===== config.mk =====
export PLATFORM = asap7
export DESIGN_NAME = vga_hvsync_generator
export DESIGN_NICKNAME = d
export VERILOG_FILES = /design/src/rtl/vga_hvsync_generator.sv
export SDC_FILE = /design/constraint.sdc
export NUM_CORES = 1
export LEC_CHECK = 0
export BUFFER_PORTS_ARGS = -buffer_cell BUFx2_ASAP7_75t_R
export CORE_MARGIN = 1
export CORE_UTILIZATION = 55
export CORNER = TC
export DETAILED_ROUTE_END_ITERATION = 7
export PLACE_DENSITY = 0.8
export SYNTH_ARGS = -nofsm -noshare
export SYNTH_HDL_FRONTEND = slang
export SYNTH_SLANG_ARGS = --single-unit

===== constraint.sdc =====
# times in ps, capacitances in fF
create_clock -name clk -period 330 [get_ports clk]
set_clock_uncertainty 15 [all_clocks]
set_input_delay 0 -clock clk [delete_from_list [all_inputs] [get_ports clk]]
set_output_delay 0 -clock clk [all_outputs]
set_load 0.5 [all_outputs]

===== src/rtl/vga_hvsync_generator.sv =====
// ============================================================================
// vga_hvsync_generator : free-running VGA raster timing (hpos/vpos counters,
//                        hsync/vsync, display_on). Optional: HVSYNC_PIXEL_CE_EN
// Revision : 1.0
// ============================================================================
`default_nettype none

module vga_hvsync_generator #(
   parameter int H_DISPLAY = 640,
   parameter int H_FRONT   = 16,
   parameter int H_SYNC    = 96,
   parameter int H_BACK    = 48,
   parameter int V_DISPLAY = 480,
   parameter int V_FRONT   = 10,
   parameter int V_SYNC    = 2,
   parameter int V_BACK    = 33
) (
   input  logic       clk,
   input  logic       reset,
`ifdef HVSYNC_PIXEL_CE_EN
   input  logic       pixel_ce,
`endif
   output logic       hsync,
   output logic       vsync,
   output logic       display_on,
   output logic [9:0] hpos,
   output logic [9:0] vpos
);

   localparam int H_TOTAL = H_DISPLAY + H_FRONT + H_SYNC + H_BACK;
   localparam int V_TOTAL = V_DISPLAY + V_FRONT + V_SYNC + V_BACK;

   localparam logic [9:0] c_H_LAST     = 10'(H_TOTAL - 1);
   localparam logic [9:0] c_V_LAST     = 10'(V_TOTAL - 1);
   localparam logic [9:0] c_H_DISP     = 10'(H_DISPLAY);
   localparam logic [9:0] c_V_DISP     = 10'(V_DISPLAY);
   localparam logic [9:0] c_HS_START   = 10'(H_DISPLAY + H_FRONT);
   localparam logic [9:0] c_HS_END     = 10'(H_DISPLAY + H_FRONT + H_SYNC);
   localparam logic [9:0] c_VS_START   = 10'(V_DISPLAY + V_FRONT);
   localparam logic [9:0] c_VS_END     = 10'(V_DISPLAY + V_FRONT + V_SYNC);

   logic [9:0] hpos_q, hpos_d;
   logic [9:0] vpos_q, vpos_d;
   logic       w_adv;

`ifdef HVSYNC_PIXEL_CE_EN
   assign w_adv = pixel_ce;
`else
   assign w_adv = 1'b1;
`endif

   // Terminal-count wrap keeps both counters inside their totals at all times.
   always_comb begin
      hpos_d = hpos_q;
      vpos_d = vpos_q;
      if (w_adv) begin
         if (hpos_q == c_H_LAST) begin
            hpos_d = '0;
            vpos_d = (vpos_q == c_V_LAST) ? 10'd0 : vpos_q + 10'd1;
         end else begin
            hpos_d = hpos_q + 10'd1;
         end
      end
   end

   always_ff @(posedge clk or posedge reset) begin
      if (reset) begin
         hpos_q <= '0;
         vpos_q <= '0;
      end else begin
         hpos_q <= hpos_d;
         vpos_q <= vpos_d;
      end
   end

   // Decodes are purely combinational so they line up with the counters exactly.
   assign hsync      = !((hpos_q >= c_HS_START) && (hpos_q < c_HS_END));
   assign vsync      = !((vpos_q >= c_VS_START) && (vpos_q < c_VS_END));
   assign display_on = (hpos_q < c_H_DISP) && (vpos_q < c_V_DISP) && !reset;
   assign hpos       = hpos_q;
   assign vpos       = vpos_q;

endmodule

`default_nettype wire


==> results of run 1 <==
[placed cells by master, fill, tap and decap left out, drive strengths merged]
cell,netlist,layout
BUF,5,37
INV,24,25
DFFASRHQN,20,20
TIEHI,1,20
OR3,11,11
OR4,8,8
XNOR2,8,8
AND2,7,7
OR5,6,6
AO21,6,6
NAND2,4,4
NOR2,4,4
OR2,3,3
AND3,3,3
OA21,2,2
OAI21,2,2
AND4,2,2
AOI21,2,2
AND5,1,1
AOI211,1,1
AO221,1,1
OA211,1,1
XOR2,1,1
AO32,1,1
[per-layer routing]
| metal | track usage, % | share of wire (%) | vias to the layer above |
|---|---|---|---|
| M6 | 0 | 0 | 0 |
| M5 | 1.674 | 2.8 | 0 |
| M1 | - | - | 498 |
| M4 | 1.996 | 8.8 | 16 |
| M7 | 0 | 0 | - |
| M3 | 13.57 | 50 | 74 |
| M2 | 16.08 | 38 | 689 |
[power breakdown]
group	internal, uW	switching [uW]
Clock	10.7	23.6
Sequential	41.8	0
Combinational	1.15	3.42
[registers in the layout (all words and copies together), names as in the netlist]
| name | cells |
|---|---|
| vpos | 10 |
| hpos | 10 |
[logic make-up after synthesis]
group / synth area share (%)
XOR/XNOR: 8.625
AND/OR/NAND/NOR: 27.24
flip-flops: 44.41
other: 0.2562
AO/OA/AOI/OAI: 10.25
buffers and inverters: 9.223
[how the worst min path moves through the flow]
| stage | depth (start not counted) | to | slack [ps] |
|---|---|---|---|
| floorplan | 1 | hpos[0] | 5 |
| global placement | 3 | hpos[0] | 16 |
| detailed placement | 3 | vpos[7] | 15 |
| CTS | 6 | hpos[0] | 5 |
| global route | 6 | hpos[0] | 9 |
| finish | 6 | vpos[5] | 6 |
[per-stage QoR]
step	worst slack, ps	power [uW]	hold slack (ps)	utilization, %	cells
detailed placement	42.26	47.34	15.48	70.34	209
global placement	45.90	47.34	15.58	70.34	209
finish	32.84	80.73	5.589	72.06	216
CTS	32.97	80.93	5.462	72.06	216
floorplan	29.41	46.39	4.898	-	143
global route	27.54	82.67	9.431	72.06	216
[critical path, cell delays in order (launching register included)]
cell and delay [ps]:
DFFASRHQNx1 76, OR5x1 55, OR4x1 52, OR5x1 52, XNOR2x2 30
[Yosys cell counts (2+ instances only)]
master	count	area, um2
INVx1	23	1.006
OAI21x1	2	0.2333
BUFx6f	2	0.2916
XNOR2x1	2	0.3499
AO21x1	6	0.5249
NOR2x1	4	0.3499
XNOR2x2	6	0.9623
OR4x1	7	0.7144
OR5x1	6	0.6998
NAND2x1	4	0.3499
AND2x2	7	0.6124
AND3x1	3	0.2624
AOI21x1	2	0.2333
DFFASRHQNx1	20	7.582
AND4x1	2	0.2041
OR3x1	11	0.9623
BUFx2	3	0.2187
OR2x2	3	0.2624
OA21x2	2	0.2041
[cell type report]
type	count	share of cell area, %
Clock buffer	3	1.020
Clock inverter	1	0.3401
Inverter	24	4.966
Multi-Input combinational cell	74	36.73
Sequential cell	20	35.37
Tap cell	40	5.442
Tie cell	20	4.082
Timing Repair Buffer	34	12.04
==> out/metrics.yaml, run 1 <==
root_buffer: "BUFx2"
die_x_um: 7.571
dr_wl_m3_um: 158
synth-async-reset-ratio_pct: 100.0
core_area_um2: 29.74
critPathKind: "reg2reg"
wl_m2_um: 120
grt_max_degree: 22
required_ps: 346
antenna_cells: 0
place_area_um2: 20.92
syn_inst: 124
max-cap-violations: 0
overflow: 0
rows: 20
relSlewSlack_pct: 79.68
boundaryPins: 25
worst_pin_slew_ps: 65.02
port_buffers: 24
syn_area_per_cell_um2: 0.1377
maxSlewViolCount: 0
clock.fmax_ghz: 3.365
ff2ff_path_depth: 4
arrival_ps: 314
ant_nets: 0
setup_viol: 0
vias_per_cell: 5.912
drive_above_1_share_pct: 34.09
grtUsageTotal_pct: 6.794
grt_pass1_vias: 1177
cts_hold_buf: 3
fin_crit_sh_pct: 90.05
cp-start-kind: "flop"
leakagePower_uw: 0.01802
clkSlewWorstSetupHoldPaths_ps: 39
grt_pass1_wl_um: 521
cts_tree: "done"
syn_to_final_growth_pct: 25.54
yosysUniqueCellTypes: 28
crit_start: "hpos[4]"
start_util_pct: 57.40
cts.sinks: 20
register_area_um2: 7.582
status: "complete, no violations"
htree_num_levels: 1
ff2ff_setup_slack_ps: 33
worstSetupEndpoint: "vpos[8]"
peakVddDrop_uv: 3017
die_h_um: 7.571
fin_nets: 179
place_congestion: 0.5425
cts_resized: 0
cp_max_fo: 5
insertion_delay_ps: 48
multi_input_area_um2: 7.873
seq_area_frac_synth_pct: 44.41
clockBufferDepth: 2
drtIter0Drc: 90
cts_setup_buffers: 0
die-area_um2: 57.32
synth-seq-cells: 20
hold_viol_final: 0
synth_area_um2: 17.07
end_kind: "flop"
r2r-end: "vpos[8]"
rsz0062_at_grt: "no"
cellPowerDensity_mw_per_mm2: 3767
place_hpwl_um: 242.4
finalCriticalPeriod_ps: 297.2
final_area_um2: 21.43
fillers: 167
wl_per_cell_um: 1.468
wl_um: 317
synth_flop_cell: "DFFASRHQNx1"
rr_startpoint: "hpos[4]"
numCtsBuffers: 3
hp-class: "in2async"
drc: 0
fin_setup_tns_ps: 0
first_pass_iters: 3
synth_warnings: 1
m4_length_um: 28
routed-via-count: 1277
Power figures use the tool's default switching activity.
==> inputs of run 2 (changes only) <==
- CORE_ASPECT_RATIO: default -> 0.8
==> out/metrics.yaml, run 2 (synthesis results as in run 1) <==
fin_nets: 179
fillers: 163
rows: 18
cp_max_fo: 5
ant_nets: 0
hp-class: "in2async"
clkSlewWorstSetupHoldPaths_ps: 34
overflow: 0
m4_length_um: 33
drc: 0
first_pass_iters: 2
wl_m2_um: 109
root_buffer: "BUFx2"
port_buffers: 24
cp-start-kind: "flop"
syn_to_final_growth_pct: 24.43
peakVddDrop_uv: 1605
fin_setup_tns_ps: 0
place_hpwl_um: 243.7
cts_tree: "done"
grt_pass1_wl_um: 514
insertion_delay_ps: 46
wl_per_cell_um: 1.464
cellPowerDensity_mw_per_mm2: 3604
cts_resized: 0
status: "complete, no violations"
end_kind: "flop"
ff2ff_path_depth: 4
slowest_delay_ps: 75
clockBufferDepth: 2
wl_um: 309
htree_num_levels: 1
start_util_pct: 57.07
boundaryPins: 25
clock.fmax_ghz: 3.409
fin_ws_ps: 36.62
cts.sinks: 20
setup_viol: 0
rsz0062_at_grt: "no"
grtUsageTotal_pct: 6.964
final_common_cell: "BUFx2"
drtIter0Drc: 33
layout_common_cells: "BUFx2 (30), INVx1 (23), DFFASRHQNx1 (20), TIEHIx1 (20), OR3x1 (11)"
drive_above_1_share_pct: 33.71
dr_wl_m3_um: 150
hold_viol_final: 0
critPathKind: "reg2reg"
required_ps: 346
routed-via-count: 1262
pre_cts_slack_ps: 40.98
path_common_cell: "OR5x1"
fin_crit_sh_pct: 88.90
core_area_um2: 29.92
worstPathCellList: "OR5x1, OR4x1, OR5x1, XNOR2x2"
maxSlewViolCount: 0
crit_path_top_delay_cell: "DFFASRHQNx1"
place_congestion: 0.4973
worst_pin_slew_ps: 70.25
die_x_um: 8.229
die_h_um: 6.983
grt_pass1_vias: 1165
die-area_um2: 57.46
max-cap-violations: 0
leakagePower_uw: 0.01796
vias_per_cell: 5.981
finalCriticalPeriod_ps: 293.4
arrival_ps: 309
ff2ff_setup_slack_ps: 37
grt_max_degree: 22
antenna_cells: 0
numCtsBuffers: 3
r2r-end: "vpos[8]"
relSlewSlack_pct: 78.05
rr_startpoint: "hpos[4]"
-- run 2: cell types whose count changed in the layout (fill, tap and decap cells not counted), sizes merged --
cell,before,now
INV,25,24
-- run 2: critical path, delay by kind of cell, from the launching register on --
| family | cells | cell delay (ps) |
|---|---|---|
| AND/OR/NAND/NOR | 3 | 158 |
| flip-flops | 1 | 75 |
| XOR/XNOR | 1 | 31 |
-- run 2: metal layers --
metal	GRT usage (%)	part of all wire, %	vias up
M1	-	-	498
M2	15.23	35	660
M3	13.92	49	84
M4	2.911	11	20
M5	2.128	4.9	0
M6	0	0	0
M7	0	0	-
-- run 2: repair_timing --
action,CTS,global route
setup buffers,0,0
hold buffers,3,0
endpoints found under the hold margin,20,0
-- run 2: worst max path at each step --
stage,startpoint,to,cells past startpoint
final,hpos[4],vpos[8],4
after global routing,hpos[4],vpos[8],4
after CTS,hpos[4],vpos[8],4
after detailed placement,hpos[4],vpos[8],4
after global placement,hpos[4],vpos[8],4
after floorplan,hpos[4],vpos[7],6
-- run 2: power by group --
part	internal (uW)	total [uW]	switching, uW
Sequential	41.9	41.9	0
Combinational	1.15	4.57	3.40
Clock	9.53	30.1	20.5
Total	52.6	76.6	24.0
-- run 2: per-stage QoR --
step / hold slack (ps) / total power [uW] / util [%] / cells / instance area (um2)
after floorplan: 4.898 / 46.39 / - / 143 / 17.90
after global placement: 15.52 / 47.32 / 69.54 / 205 / 20.81
after detailed placement: 16.07 / 47.36 / 69.54 / 205 / 20.81
after CTS: 9.223 / 76.91 / 71.00 / 211 / 21.24
after global routing: 14.06 / 79.01 / 71.00 / 211 / 21.24
final: 11.22 / 76.56 / 71.00 / 211 / 21.24
-- run 2: cell type report --
| class | instances | area (um2) | share of cell area (%) |
|---|---|---|---|
| Multi-Input combinational cell | 74 | 7.873 | 37.06 |
| Sequential cell | 20 | 7.582 | 35.69 |
| Timing Repair Buffer | 34 | 2.581 | 12.15 |
| Inverter | 24 | 1.064 | 5.010 |
| Tap cell | 36 | 1.050 | 4.942 |
| Tie cell | 20 | 0.8748 | 4.118 |
| Clock buffer | 3 | 0.2187 | 1.030 |
